### config.mk
export PLATFORM = asap7
export DESIGN_NAME = des_key_sched
export DESIGN_NICKNAME = d
export VERILOG_FILES = /design/src/rtl/des_key_sched.sv
export SDC_FILE = /design/constraint.sdc
export NUM_CORES = 1
export LEC_CHECK = 0
export BUFFER_PORTS_ARGS = -buffer_cell BUFx2_ASAP7_75t_R
export CAP_MARGIN = 20
export CORE_MARGIN = 2.5
export CORE_UTILIZATION = 60
export CORNER = TC
export DETAILED_ROUTE_END_ITERATION = 8
export MAX_ROUTING_LAYER = M5
export PLACE_DENSITY = 0.9
export SLEW_MARGIN = 40
export SYNTH_ARGS = -nofsm -noshare
export SYNTH_HDL_FRONTEND = slang
export SYNTH_SLANG_ARGS = --single-unit
export TNS_END_PERCENT = 30
### constraint.sdc
# times in ps, capacitances in fF
create_clock -name clk -period 360 [get_ports clk]
set_input_delay 72 -clock clk [delete_from_list [all_inputs] [get_ports clk]]
set_output_delay 72 -clock clk [all_outputs]
set_load 2 [all_outputs]
### src/rtl/des_key_sched.sv
// -----------------------------------------------------------------------------
// des_key_sched -- DES round-subkey generator with a valid/ready output stream.
//
// A start pulse in IDLE latches a 64-bit key and a direction flag. The block
// then presents one 48-bit PC-2 subkey per round: K1..K16 for encryption, or
// K16..K1 for decryption. It advances one round on every accepted handshake.
//
// Ports
//   clk          : rising-edge clock
//   rst_n        : asynchronous active-low reset
//   start        : one-cycle request; only honoured while idle
//   key[63:0]    : DES key with parity bits (key[63] is FIPS bit 1)
//   decrypt      : sampled with start; 1 = emit K16 first
//   subkey[47:0] : current subkey (subkey[47] is PC-2 output bit 1)
//   subkey_valid : subkey/round/last are valid
//   subkey_ready : downstream accepts the presented subkey
//   round[3:0]   : emission index 0..15
//   last         : marks the 16th subkey
//   busy         : sequence in progress
//   parity_err   : key parity flag, registered on an accepted start
//
// Build option
//   DES_KEY_PARITY_CHECK_EN : when defined, parity_err is set if any key byte
//   has even parity. When undefined, parity_err is tied to 0.
// -----------------------------------------------------------------------------
module des_key_sched (
  input  logic        clk,
  input  logic        rst_n,
  input  logic        start,
  input  logic [63:0] key,
  input  logic        decrypt,
  output logic [47:0] subkey,
  output logic        subkey_valid,
  input  logic        subkey_ready,
  output logic [3:0]  round,
  output logic        last,
  output logic        busy,
  output logic        parity_err
);

  typedef enum logic [0:0] {
    IDLE = 1'b0,
    RUN  = 1'b1
  } state_t;

  // PC-1 source positions, in FIPS numbering (bit 1 = MSB of the key).
  localparam int PC1_TAB [56] = '{
    57, 49, 41, 33, 25, 17,  9,  1, 58, 50, 42, 34, 26, 18,
    10,  2, 59, 51, 43, 35, 27, 19, 11,  3, 60, 52, 44, 36,
    63, 55, 47, 39, 31, 23, 15,  7, 62, 54, 46, 38, 30, 22,
    14,  6, 61, 53, 45, 37, 29, 21, 13,  5, 28, 20, 12,  4
  };

  // PC-2 source positions within the 56-bit C||D value (bit 1 = MSB of C).
  localparam int PC2_TAB [48] = '{
    14, 17, 11, 24,  1,  5,  3, 28, 15,  6, 21, 10,
    23, 19, 12,  4, 26,  8, 16,  7, 27, 20, 13,  2,
    41, 52, 31, 37, 47, 55, 30, 40, 51, 45, 33, 48,
    44, 49, 39, 56, 34, 53, 46, 42, 50, 36, 29, 32
  };

  // Permuted choice 1: 64-bit key -> 56-bit C||D. The first table entry
  // becomes the MSB of the result.
  function automatic logic [55:0] pc1(input logic [63:0] k);
    logic [55:0] r;
    logic [5:0]  idx;
    r = 56'd0;
    for (int i = 0; i < 56; i++) begin
      idx = 6'(64 - PC1_TAB[i]);
      r   = {r[54:0], k[idx]};
    end
    return r;
  endfunction

  // Permuted choice 2: 56-bit C||D -> 48-bit subkey.
  function automatic logic [47:0] pc2(input logic [55:0] cd);
    logic [47:0] r;
    logic [5:0]  idx;
    r = 48'd0;
    for (int i = 0; i < 48; i++) begin
      idx = 6'(56 - PC2_TAB[i]);
      r   = {r[46:0], cd[idx]};
    end
    return r;
  endfunction

  // Left rotation moves bits toward FIPS bit 1, which is the MSB here.
  function automatic logic [27:0] rotl(input logic [27:0] x, input logic two);
    return two ? {x[25:0], x[27:26]} : {x[26:0], x[27]};
  endfunction

  function automatic logic [27:0] rotr(input logic [27:0] x, input logic two);
    return two ? {x[1:0], x[27:2]} : {x[0], x[27:1]};
  endfunction

  state_t      state_r;
  state_t      state_nxt_s;
  logic        decrypt_r;
  logic [27:0] c_r;
  logic [27:0] d_r;
  logic [47:0] subkey_r;
  logic [3:0]  round_r;
  logic        last_r;

  logic        accept_s;
  logic        handshake_s;
  logic [55:0] cd_load_s;
  logic [27:0] c_first_s;
  logic [27:0] d_first_s;
  logic        shift2_s;
  logic [27:0] c_step_s;
  logic [27:0] d_step_s;

  assign accept_s    = (state_r == IDLE) && start;
  assign handshake_s = (state_r == RUN) && subkey_ready;

  // First-round C/D: encryption pre-rotates by one. Decryption starts from
  // the PC-1 value itself, because 28 cumulative rotations give back C16/D16.
  always_comb begin
    cd_load_s = pc1(key);
    if (decrypt) begin
      c_first_s = cd_load_s[55:28];
      d_first_s = cd_load_s[27:0];
    end else begin
      c_first_s = rotl(cd_load_s[55:28], 1'b0);
      d_first_s = rotl(cd_load_s[27:0], 1'b0);
    end
  end

  // Next-round C/D. The next round index is 1, 8 or 15 (single-bit shift)
  // exactly when the current index is 0, 7 or 14. This holds in both
  // directions.
  always_comb begin
    shift2_s = !((round_r == 4'd0) || (round_r == 4'd7) || (round_r == 4'd14));
    if (decrypt_r) begin
      c_step_s = rotr(c_r, shift2_s);
      d_step_s = rotr(d_r, shift2_s);
    end else begin
      c_step_s = rotl(c_r, shift2_s);
      d_step_s = rotl(d_r, shift2_s);
    end
  end

  // Next-state logic for the IDLE/RUN controller.
  always_comb begin
    state_nxt_s = state_r;
    case (state_r)
      IDLE: begin
        if (start) begin
          state_nxt_s = RUN;
        end else begin
          state_nxt_s = IDLE;
        end
      end
      RUN: begin
        if (handshake_s && last_r) begin
          state_nxt_s = IDLE;
        end else begin
          state_nxt_s = RUN;
        end
      end
      default: state_nxt_s = IDLE;
    endcase
  end

  // State register.
  always_ff @(posedge clk or negedge rst_n) begin
    if (!rst_n) begin
      state_r <= IDLE;
    end else begin
      state_r <= state_nxt_s;
    end
  end

  // Round datapath: load on start, step on handshake, otherwise hold.
  always_ff @(posedge clk or negedge rst_n) begin
    if (!rst_n) begin
      decrypt_r <= 1'b0;
      c_r       <= 28'd0;
      d_r       <= 28'd0;
      subkey_r  <= 48'd0;
      round_r   <= 4'd0;
      last_r    <= 1'b0;
    end else if (accept_s) begin
      decrypt_r <= decrypt;
      c_r       <= c_first_s;
      d_r       <= d_first_s;
      subkey_r  <= pc2({c_first_s, d_first_s});
      round_r   <= 4'd0;
      last_r    <= 1'b0;
    end else if (handshake_s) begin
      if (last_r) begin
        round_r <= 4'd0;
        last_r  <= 1'b0;
      end else begin
        c_r      <= c_step_s;
        d_r      <= d_step_s;
        subkey_r <= pc2({c_step_s, d_step_s});
        round_r  <= round_r + 4'd1;
        last_r   <= (round_r == 4'd14);
      end
    end else begin
      subkey_r <= subkey_r;
    end
  end

  assign subkey       = subkey_r;
  assign round        = round_r;
  assign last         = last_r;
  assign busy         = (state_r == RUN);
  assign subkey_valid = (state_r == RUN);

`ifdef DES_KEY_PARITY_CHECK_EN
  // DES keys use odd parity per byte; any even-parity byte flags an error.
  function automatic logic key_parity_bad(input logic [63:0] k);
    logic        bad;
    logic [63:0] t;
    bad = 1'b0;
    t   = k;
    for (int b = 0; b < 8; b++) begin
      bad = bad | ~(^t[7:0]);
      t   = t >> 8;
    end
    return bad;
  endfunction

  logic parity_err_r;

  // Parity flag: captured on each accepted start and held until the next one.
  always_ff @(posedge clk or negedge rst_n) begin
    if (!rst_n) begin
      parity_err_r <= 1'b0;
    end else if (accept_s) begin
      parity_err_r <= key_parity_bad(key);
    end else begin
      parity_err_r <= parity_err_r;
    end
  end

  assign parity_err = parity_err_r;
`else
  // PC-1 drops the parity bits, so they are unused when checking is disabled.
  logic unused_parity_bits_s;
  assign unused_parity_bits_s = ^{key[56], key[48], key[40], key[32],
                                  key[24], key[16], key[8], key[0]};
  assign parity_err = 1'b0;
`endif

endmodule

# Yosys cells after proc, flatten, opt, wreduce, memory -nomap -nowiden
# Index checks and enable logic that the tools add are counted.
# totals
regBits	111
inputBits	69
output_inout_bits	56
word_cells	46
# op_classes
bitwise_logic	1
n_reduce_logical	8
n_eq_ne	3
n_mux	26
add_sub_neg	1
# op_table
op	n
28-bit 2-to-1 mux	14
48-bit 2-to-1 mux	3
4-bit 2-to-1 mux	3
1-bit 2-to-1 mux	5
4-bit by 1-bit adder with 4-bit output, second input constant	1
4-bit by 3-bit == test with 1-bit output, second input constant	1
4-bit == test, second input constant	1
4-bit zero test	1
1-bit logical AND	3
1-bit logical OR	2
2-bit by 1-bit != test with 1-bit output, second input constant	1
1-bit case mux with 2 select lines	1
2-bit AND reduction	1
2-bit nonzero test	1
1-bit inverter	1

# Longest topological paths before layout
# Gate-level depths: netlist (run 1).
# logic_depth
word_depth	8
mapped_depth	8
mapped_depth_nobuf	5

# Worst setup path after synthesis (run 1)
# Ideal clock, no wire load.
# synth_timing
path_type	reg2reg
startpoint	register round_r[0], in the netlist round[0]
endpoint	register c_r[26]
period_less_slack_ps	294.6
t_arrival_ps	266.3
required_time_ps	331.7
setup_slack_ps	65.4
setup_ps	28.3
path_stages_with_launch	9
path_buffers	3
path_cell_list	DFFASRHQNx1 > BUFx6f > AND2x4 > OAI21x1 > BUFx3 > BUFx3 > AO221x1 > AO21x1 > AOI22x1
# synth_via
elab_chain_cells	8
word_cells_on_any_way	11
cone_classes	2 x eq/ne; 6 x mux; 3 x reduce/logical
# synth_lines
element	line	rtl
from (decl)	102	logic [3:0] round_r;
from (signal assigned)	199	round_r <= round_r + 4'd1;
4-bit by 3-bit == test with 1-bit output / 4-bit zero test (equally long branches)	134	shift2_s = !((round_r == 4'd0) || (round_r == 4'd7) || (round_r == 4'd14));
1-bit logical OR	134	
1-bit logical OR (*)	134	
28-bit 2-to-1 mux (on tied branches)	89, 93	
28-bit 2-to-1 mux (*)	135	if (decrypt_r) begin
28-bit 2-to-1 mux (*)	192	if (last_r) begin
28-bit 2-to-1 mux (*)	191	end else if (handshake_s) begin
28-bit 2-to-1 mux (*)	184	end else if (accept_s) begin
to (signal assigned)	186	c_r <= c_first_s;
to (signal assigned)	196	c_r <= c_step_s;
to (decl)	99	logic [27:0] c_r;
# Every way passes the cells marked *; elsewhere a longest branch is shown, timed or not. The select of a mux whose other input is x is not followed.
# A chain may end at the register's enable or synchronous reset.

# Worst setup path in the final report (run 1)
# layout_timing
startpoint	register round_r[1], in the netlist round[1]
endpoint	register c_r[13]
# The elaborated chain is that of the path after synthesis.

==> run metrics, run 1 <==
run status=finished clean; Crit Path Category=reg2reg; CTS root buffer=BUFx4; share of the synthesized area in the top cell type=between 20% and 30%; residual overflow from global routing=0; insertion delay to the later sink of the worst-skew pair=65 ps; Max Cap Violations=0; Fin. Hold Viols=0; CP cell instances=NOR2x1 > AND3x1 > BUFx3 > OR3x1 > AO32x1 > OA31x2; Post-CTS Resized=0; DRC viols=0; drt via density=~9.3; leading area contributor after synthesis=DFFASRHQNx1; CTS clk-pin slew, worst paths=around 22 ps; clock tree skew after final layout=approximately 4.4 ps; final instance area=~120 sq um; core box area=185.2 sq um; diode count=0; Critical Path Start Type=flop; largest buffer count on any clock path=2; mean post-synth cell area=0.1158 sq um; Placed Area=117.2 sq um; commonest non-fill, non-tap cell in the layout=AO21x1; Die Area=between 300 and 400 sq um; Boundary Pins=about 130; hold_buf cts=0; Port Buffers=115; cts bufs inserted=9; drt pass-1 iters=4; first-pass GRT wire length=4774 um; pin count of the biggest net entering global routing=72; VDD IR max=around 6.0 mV; Arr. time, crit path=just under 400 ps; sw frac=between 40% and 50%; P&R area growth vs syn=4.886%; PD cells=approximately 22000 nW/um^2; combinational share of power=between 70% and 80%; worst-path maximum fanout=45; fmax=~2900 MHz; Finish-stage setup viols=0; clock power share=under 10%; Die H=between 15 and 20 um; flop and latch count out of synthesis=between 60 and 70; Post-DP HPWL=~2200 um; Internal Pwr Total=roughly 1.3 mW; TNS Setup=0 ps; RSZ-0062 raised after global routing=false; setup bufs post-CTS=0; Initial Util=around three fifths; Top Family by Delay on Critical Path=flip-flops; min cycle time layout=345.9 ps; standard-cell rows=50; CTS tree=done; slowest cell delay on critical path=about 100 ps; Power Total=roughly 2.6 mW; Synth Cell Area=approximately 110 sq um; Post-DRT Antenna Nets=0; CP max-delay cell=DFFASRHQNx1; drt total wl=about 3200 um; post-synth cell types=36; final net count=~1100; CP required=a little over 400 ps; sequential power share=around 22%; Buf/Inv on CP=1; Detailed Route Iter0 Violations=approximately 500; largest cells by area after synthesis=DFFASRHQNx1, AO21x1, AO221x1; Core Util, Final=between 60% and 70%; relative slew slack=between 50% and 60%; sequential-to-total area share from yosys stat=a little over a fifth; leakage=around 86 nW; GRT Overall Usage=between 10% and 20%; via count=~10000; H-tree Lvls=3; Worst setup EP type=flop; Worst Hold Class=in2async; Sink Count=63; fin. max-slew vios=0; GPL Wtd Cong=around 0.68; worst hold margin=about 29 ps; Tcrit/Tclk final=between 90% and 100%; commonest non-fill, non-tap cells in the layout=AO21x1, BUFx2, AND2x2; vias in the first global route=8953; share of layout cells above drive strength 1=34.54%; Synth Warn #=1; post-DR wirelength/cell=roughly 2.8 um; Worst Tran Pin Value=roughly 140 ps; switching power total=1.252 mW; Synth Instances=982; width of the die=roughly 19 um
## cell usage after synthesis
master / number
AND2x2: 92
NOR2x1: 6
NAND2x1: 38
AOI21x1: 32
OA22x2: 3
OA21x2: 19
OA31x2: 18
OAI21x1: 3
TIEHIx1: 1
XOR2x2: 1
INVx1: 59
AOI22x1: 19
BUFx3: 21
AND4x1: 15
OR2x2: 3
NOR3x2: 1
BUFx2: 162
DFFASRHQNx1: 63
BUFx6f: 3
INVx2: 2
OR3x1: 25
OA33x2: 18
AND3x1: 56
OAI22x1: 2
OR4x1: 1
AOI211x1: 3
AND3x2: 1
TIELOx1: 1
AO21x1: 145
OA211x2: 23
BUFx4: 2
AO32x1: 56
BUFx4f: 1
AND2x4: 1
AO221x1: 85
NAND2x2: 1
## power groups by stage
stage,combinational [mW],clock [mW],sequential [mW]
floorplan,1.82,0,0.434
global placement,1.80,0,0.575
detailed placement,1.82,0,0.580
CTS,1.83,0.164,0.573
global route,1.92,0.171,0.582
finish,1.86,0.165,0.575
## registers in the layout (all words and copies together), names as in the netlist
signal     count
busy           1
subkey         2
decrypt_r      1
d_r           27
round          4
c_r           27
last           1
## area by class of cell
cell class,count,area (sq um)
clock inverters,2,0.1458
repair buffers,154,12.55
well taps,100,2.916
inverters,61,2.712
clock buffers,14,1.618
flip-flops and latches,63,23.88
fillers,964,65.92
multi-input cells,667,72.62
tie cells,64,2.799
## per-stage QoR
stage	std cells	setup slack [ps]
global route	1125	6.366
finish	1125	14.11
global placement	1106	28.18
floorplan	1044	65.40
CTS	1122	5.511
detailed placement	1106	23.97
## path summary, 6_finish.rpt
| check | cells past startpoint | from | slack, ps | endpoint |
|---|---|---|---|---|
| worst max-delay path | 6 | round[1] | 14 | c_r[13] |
| worst min-delay path | 2 | rst_n | 29 | c_r[13] |
| worst max register to register | 6 | round[1] | 14 | c_r[13] |
| worst min register to register | 1 | d_r[21] | 59 | d_r[21] |
| max in group asynchronous | 2 | rst_n | 290 | d_r[15] |
| min in group clk | 2 | start | 38 | busy |
## layer usage
layer | wire length (um) | vias up | GRT usage [%]
M5 | 198 | 0 | 4.029
M6 | 0 | 0 | -
M7 | 0 | - | -
M1 | - | 3654 | -
M3 | 1558 | 1486 | 21.60
M2 | 759 | 5143 | 21.90
M4 | 657 | 189 | 3.395
## cells by family after synthesis
logic type / count (synthesis) / share of synthesized area, %
buf+inv: 250 / 15.04
compound gates: 426 / 44.77
flops: 63 / 21.01
simple gates: 240 / 18.97
xor+xnor: 1 / 0.1411
other cells: 2 / 0.07694
(Power assumes the default switching activity.)
==> run 2: changes to the inputs <==
--- a/config.mk
+++ b/config.mk
@@ -7,12 +7,14 @@
 export LEC_CHECK = 0
 export BUFFER_PORTS_ARGS = -buffer_cell BUFx2_ASAP7_75t_R
 export CAP_MARGIN = 20
-export CORE_MARGIN = 2.5
-export CORE_UTILIZATION = 60
+export CELL_PAD_IN_SITES_DETAIL_PLACEMENT = 0
+export CELL_PAD_IN_SITES_GLOBAL_PLACEMENT = 2
+export CORE_MARGIN = 1
+export CORE_UTILIZATION = 37
 export CORNER = TC
 export DETAILED_ROUTE_END_ITERATION = 8
 export MAX_ROUTING_LAYER = M5
-export PLACE_DENSITY = 0.9
+export PLACE_DENSITY = 0.89
 export SLEW_MARGIN = 40
 export SYNTH_ARGS = -nofsm -noshare
 export SYNTH_HDL_FRONTEND = slang
==> constraint.sdc (replaced) <==
# times in ps, capacitances in fF
create_clock -name clk -period 345 [get_ports clk]
set_input_delay 69 -clock clk [delete_from_list [all_inputs] [get_ports clk]]
set_output_delay 69 -clock clk [all_outputs]
set_load 2 [all_outputs]
==> run metrics, run 2 (synthesis results as in run 1) <==
Core Util, Final=40.21% (was 64.40%); Finish-stage setup viols=0 (unchanged); first-pass GRT wire length=5009 um (was 4774 um); hold_buf cts=0 (unchanged); Die Area=381.4 sq um (was 352.1 sq um); post-DR wirelength/cell=2.867 um (was 2.820 um); cells on worst reg2reg path=8 (was 6); diode count=0 (unchanged); width of the die=19.53 um (was 18.77 um); Boundary Pins=125 (unchanged); relative slew slack=55.30% (was 56.79%); drt total wl=3340 um (was 3173 um); Reg-to-Reg End=d_r[24] (was c_r[13]); Top Family by Delay on Critical Path=buffers and inverters (was flip-flops); Buf/Inv on CP=3 (was 1); Worst Hold Class=in2async (unchanged); PD cells=22540 nW/um^2 (was 21790 nW/um^2); CP max-delay cell=DFFASRHQNx1 (unchanged); residual overflow from global routing=0 (unchanged); Tcrit/Tclk final=97.90% (was 96.08%); fill cell count=1638 (was 964); R2R Setup Slk=7 ps (was 14 ps); core box area=302.3 sq um (was 185.2 sq um); standard-cell rows=64 (was 50); Port Buffers=115 (unchanged); vias in the first global route=8901 (was 8953); CP cell instances=BUFx6f > NOR3x2 > BUFx3 > OAI21x1 > BUFx6f > AND2x2 > OA211x2 > OA33x2 (was NOR2x1 > AND3x1 > BUFx3 > OR3x1 > AO32x1 > OA31x2); Worst setup EP type=flop (unchanged); Worst Tran Pin Value=143.0 ps (was 138.3 ps); Critical Path Start Type=flop (unchanged); drt pass-1 iters=4 (unchanged); CTS root buffer=BUFx4 (unchanged); worst reg2reg startpoint=round[2] (was round[1]); commonest non-fill, non-tap cells in the layout=AO21x1, BUFx2, AND2x2 (unchanged); worst-path maximum fanout=27 (was 45); GRT Overall Usage=13.38% (was 13.64%); min cycle time layout=337.8 ps (was 345.9 ps); fmax=2961 MHz (was 2891 MHz); largest buffer count on any clock path=2 (unchanged); RSZ-0062 raised after global routing=false (unchanged); Crit Path Category=reg2reg (unchanged); Arr. time, crit path=396 ps (was 393 ps); cts bufs inserted=9 (unchanged); CTS tree=done (unchanged); P&R area growth vs syn=6.925% (was 4.886%); final net count=1101 (was 1089); TNS Setup=0 ps (unchanged); Sink Count=63 (unchanged); Fin. Hold Viols=0 (unchanged); GPL Wtd Cong=0.6390 (was 0.6754); via count=10400 (was 10470); insertion delay to the later sink of the worst-skew pair=65 ps (about the same); Die H=19.53 um (was 18.77 um); CTS clk-pin slew, worst paths=24 ps (was 22 ps); drt via density=8.923 (was 9.308); run status=finished clean (unchanged); Max Cap Violations=0 (unchanged); pin count of the biggest net entering global routing=58 (was 72); share of layout cells above drive strength 1=35.29% (was 34.54%); slowest cell delay on critical path=70 ps (was 102 ps); commonest non-fill, non-tap cell in the layout=AO21x1 (unchanged); leakage=88.27 nW (was 85.67 nW); H-tree Lvls=3 (unchanged); Detailed Route Iter0 Violations=591 (was 499); crit-path most repeated cell=BUFx6f; Power Total=2.740 mW (was 2.598 mW); Post-DP HPWL=2323 um (was 2185 um); VDD IR max=6.044 mV (was 6.008 mV); DRC viols=0 (unchanged); CP required=403 ps (was 408 ps); fin. max-slew vios=0 (unchanged); clock tree skew after final layout=4.333 ps (was 4.445 ps); Post-DRT Antenna Nets=0 (unchanged); Initial Util=37.61% (was 61.40%)
-- run 2: worst max path at each step --
stage | startpoint | to | slack [ps] | cells past startpoint
floorplan | round[0] | c_r[26] | 50 | 8
global placement | round[2] | d_r[0] | 10 | 7
detailed placement | round[2] | d_r[0] | 8 | 7
CTS | round[1] | d_r[26] | 7 | 6
global route | round[2] | d_r[24] | 0.8 | 8
finish | round[2] | d_r[24] | 7 | 8
-- run 2: repair_timing --
item / 4_1_cts / 5_1_grt
cloned: 0 / 0
resized for setup: 0 / 1
setup buffers: 2 / 1
endpoints found under the hold margin: 0 / 0
setup endpoints to repair: 1 / 8
-- run 2: per-stage QoR --
| step | std cells | hold slack [ps] | worst slack [ps] | instance area [sq um] |
|---|---|---|---|---|
| 2_1_floorplan | 1044 | 47.84 | 50.40 | 116.4 |
| 3_3_place_gp | 1146 | 57.13 | 9.646 | 119.4 |
| 3_5_place_dp | 1146 | 57.64 | 7.929 | 119.4 |
| 4_1_cts | 1164 | 17.97 | 7.392 | 121.4 |
| 5_1_grt | 1165 | 14.83 | 0.7586 | 121.6 |
| 6_report | 1165 | 17.71 | 7.229 | 121.6 |
-- run 2: area by class of cell --
type | count | area [sq um] | share of cell area (%)
clock inverters | 5 | 0.3791 | 0.3118
inverters | 61 | 2.697 | 2.219
clock buffers | 11 | 1.268 | 1.043
well taps | 128 | 3.732 | 3.070
flip-flops and latches | 63 | 23.88 | 19.64
repair buffers | 166 | 14.13 | 11.62
tie cells | 64 | 2.799 | 2.303
multi-input cells | 667 | 72.68 | 59.79
-- run 2: power breakdown --
part | leakage (nW) | switching [mW] | internal, mW | total (mW)
clock network | 1.96 | 0.0914 | 0.0721 | 0.163
logic | 74.4 | 1.03 | 0.955 | 1.98
registers | 12.0 | 0.206 | 0.388 | 0.593
-- run 2: layer usage --
| layer | wire, um | vias up | track usage, % |
|---|---|---|---|
| M1 | - | 3677 | - |
| M2 | 1169 | 5742 | 23.80 |
| M3 | 1718 | 872 | 21.48 |
| M4 | 351 | 104 | 2.005 |
| M5 | 100 | 0 | 2.444 |
| M6 | 0 | 0 | - |
| M7 | 0 | - | - |
==> run 3: changes to the inputs <==
--- a/config.mk
+++ b/config.mk
@@ -14,7 +14,7 @@
 export CORNER = TC
 export DETAILED_ROUTE_END_ITERATION = 8
 export MAX_ROUTING_LAYER = M5
-export PLACE_DENSITY = 0.89
+export PLACE_DENSITY = 0.85
 export SLEW_MARGIN = 40
 export SYNTH_ARGS = -nofsm -noshare
 export SYNTH_HDL_FRONTEND = slang
==> run metrics, run 3 (synthesis results as in run 1) <==
CP required=404 ps (was 403 ps); Post-DP HPWL=2294 um (was 2323 um); routed wire length on M4=342 um (was 351 um); relative slew slack=54.18% (was 55.30%); dpl cells=1145 (was 1146); drt via density=8.909 (was 8.923); CTS tree=done (unchanged); Fin. Hold Viols=0 (unchanged); Detailed Route Iter0 Violations=386 (was 591); Tcrit/Tclk final=98.42% (was 97.90%); insertion delay to the later sink of the worst-skew pair=65 ps (about the same); share of layout cells above drive strength 1=35.20% (was 35.29%); drt total wl=3354 um (was 3340 um); clock tree skew after final layout=5.107 ps (was 4.333 ps); standard-cell rows=64 (unchanged); Die Area=381.4 sq um (unchanged); GRT Max-Usage Layer=M2 (unchanged); drt pass-1 iters=4 (unchanged); diode count=0 (unchanged); commonest non-fill, non-tap cell in the layout=AO21x1 (unchanged); M2 usage=25.20% (was 23.80%); Worst setup EP type=flop (unchanged); fin. max-slew vios=0 (unchanged); slowest cell delay on critical path=94 ps (was 70 ps); PD cells=22750 nW/um^2 (was 22540 nW/um^2); Crit Path Category=reg2reg (unchanged); fmax=2945 MHz (was 2961 MHz); wire length on M2=1236 um (was 1169 um); H-tree Lvls=3 (unchanged); cts bufs inserted=9 (unchanged); leakage=88.83 nW (was 88.27 nW); Worst Tran Pin Value=146.6 ps (was 143.0 ps); Boundary Pins=125 (unchanged); CTS clk-pin slew, worst paths=24 ps (about the same); Sink Count=63 (unchanged); VDD IR max=5.724 mV (was 6.044 mV); M3 wire length=1675 um (was 1718 um); width of the die=19.53 um (unchanged); via count=10350 (was 10400); GRT Overall Usage=13.46% (was 13.38%); core box area=302.3 sq um (unchanged); RSZ-0062 raised after global routing=true (was false); commonest non-fill, non-tap cells in the layout=AO21x1, BUFx2, AND2x2 (unchanged); final net count=1099 (was 1101); Port Buffers=115 (unchanged); run status=finished clean (unchanged); pin count of the biggest net entering global routing=57 (was 58); min cycle time layout=339.6 ps (was 337.8 ps); Finish-stage setup viols=0 (unchanged); P&R area growth vs syn=7.092% (was 6.925%); DRC viols=0 (unchanged); M4 GRT Util=1.496% (was 2.005%); Critical Path Start Type=flop (unchanged); Initial Util=37.61% (unchanged); residual overflow from global routing=0 (unchanged); post-DR wirelength/cell=2.886 um (was 2.867 um); first-pass GRT wire length=5058 um (was 5009 um); worst-path maximum fanout=14 (was 27); CTS root buffer=BUFx4 (unchanged); Worst Hold Class=in2async (unchanged); Die H=19.53 um (unchanged); largest buffer count on any clock path=2 (unchanged); fin cells=1162 (was 1165); Max Cap Violations=0 (unchanged); fill cell count=1646 (was 1638); CP max-delay cell=DFFASRHQNx1 (unchanged); Core Util, Final=40.27% (was 40.21%); Post-DRT Antenna Nets=0 (unchanged); Arr. time, crit path=398 ps (was 396 ps); vias in the first global route=8845 (was 8901); GPL Wtd Cong=0.6495 (was 0.6390); routing usage on M3=21.07% (was 21.48%); CP cell instances=AND3x2 > OAI21x1 > BUFx6f > AO21x1 > OA211x2 > OA33x2 (was BUFx6f > NOR3x2 > BUFx3 > OAI21x1 > BUFx6f > AND2x2 > OA211x2 > OA33x2)
-- run 3: worst max-delay path, delay by kind of cell, from the launching register on --
family	cells	cell delay (ps)
AO/OA/AOI/OAI	4	140
flip-flops	1	94
AND/OR/NAND/NOR	1	54
buffers and inverters	1	38
-- run 3: final timing paths --
check | cells after the start | startpoint | slack (ps) | endpoint
max | 6 | round[1] | 5 | d_r[17]
min reg2reg | 1 | d_r[21] | 58 | d_r[21]
min | 1 | rst_n | 22 | d_r[15]
min in group clk | 2 | start | 32 | busy
max reg2reg | 6 | round[1] | 5 | d_r[17]
max in group asynchronous | 2 | rst_n | 226 | c_r[19]
-- run 3: final cells by class --
cell class                      instances  area (sq um)  area share (%)
Clock buffer                           14         1.852           1.521
Clock inverter                          1       0.08748         0.07185
Inverter                               61         2.712           2.227
Multi-Input combinational cell        667         72.68           59.69
Sequential cell                        63         23.88           19.61
Tap cell                              128         3.732           3.065
Tie cell                               64         2.799           2.299
Timing Repair Buffer                  164         14.01           11.51
-- run 3: what timing repair did --
| action | 4_1_cts | 5_1_grt |
|---|---|---|
| setup buffers | 2 | 0 |
| resized for setup | 0 | 1 |
| hold buffers | 0 | 0 |
| pin swaps | 0 | 1 |
| setup endpoints to repair | 1 | 2 |
-- run 3: routing by layer --
metal / vias to the layer above / share of wire (%)
M7: - / 0
M4: 110 / 10
M6: 0 / 0
M5: 0 / 2.9
M3: 843 / 50
M2: 5727 / 37
M1: 3672 / -
-- run 3: power breakdown --
group / total, mW / leakage, nW / internal, mW / switching [mW]
sequential: 0.592 / 12.0 / 0.388 / 0.204
combinational: 1.99 / 74.4 / 0.962 / 1.03
clock: 0.188 / 2.51 / 0.101 / 0.0865
-- run 3: per-stage QoR --
stage | TNS (ps) | cell area [sq um] | power [mW] | hold slack, ps | setup WS, ps
6_report | 0 | 121.8 | 2.770 | 22.04 | 5.440
4_1_cts | 0 | 121.7 | 2.758 | 21.89 | 4.329
3_5_place_dp | 0 | 119.5 | 2.565 | 57.12 | 10.94
5_1_grt | -1.752 | 121.8 | 2.869 | 20.47 | -1.696
3_3_place_gp | 0 | 119.5 | 2.557 | 57.35 | 15.85
2_1_floorplan | 0 | 116.4 | 2.351 | 47.84 | 50.40
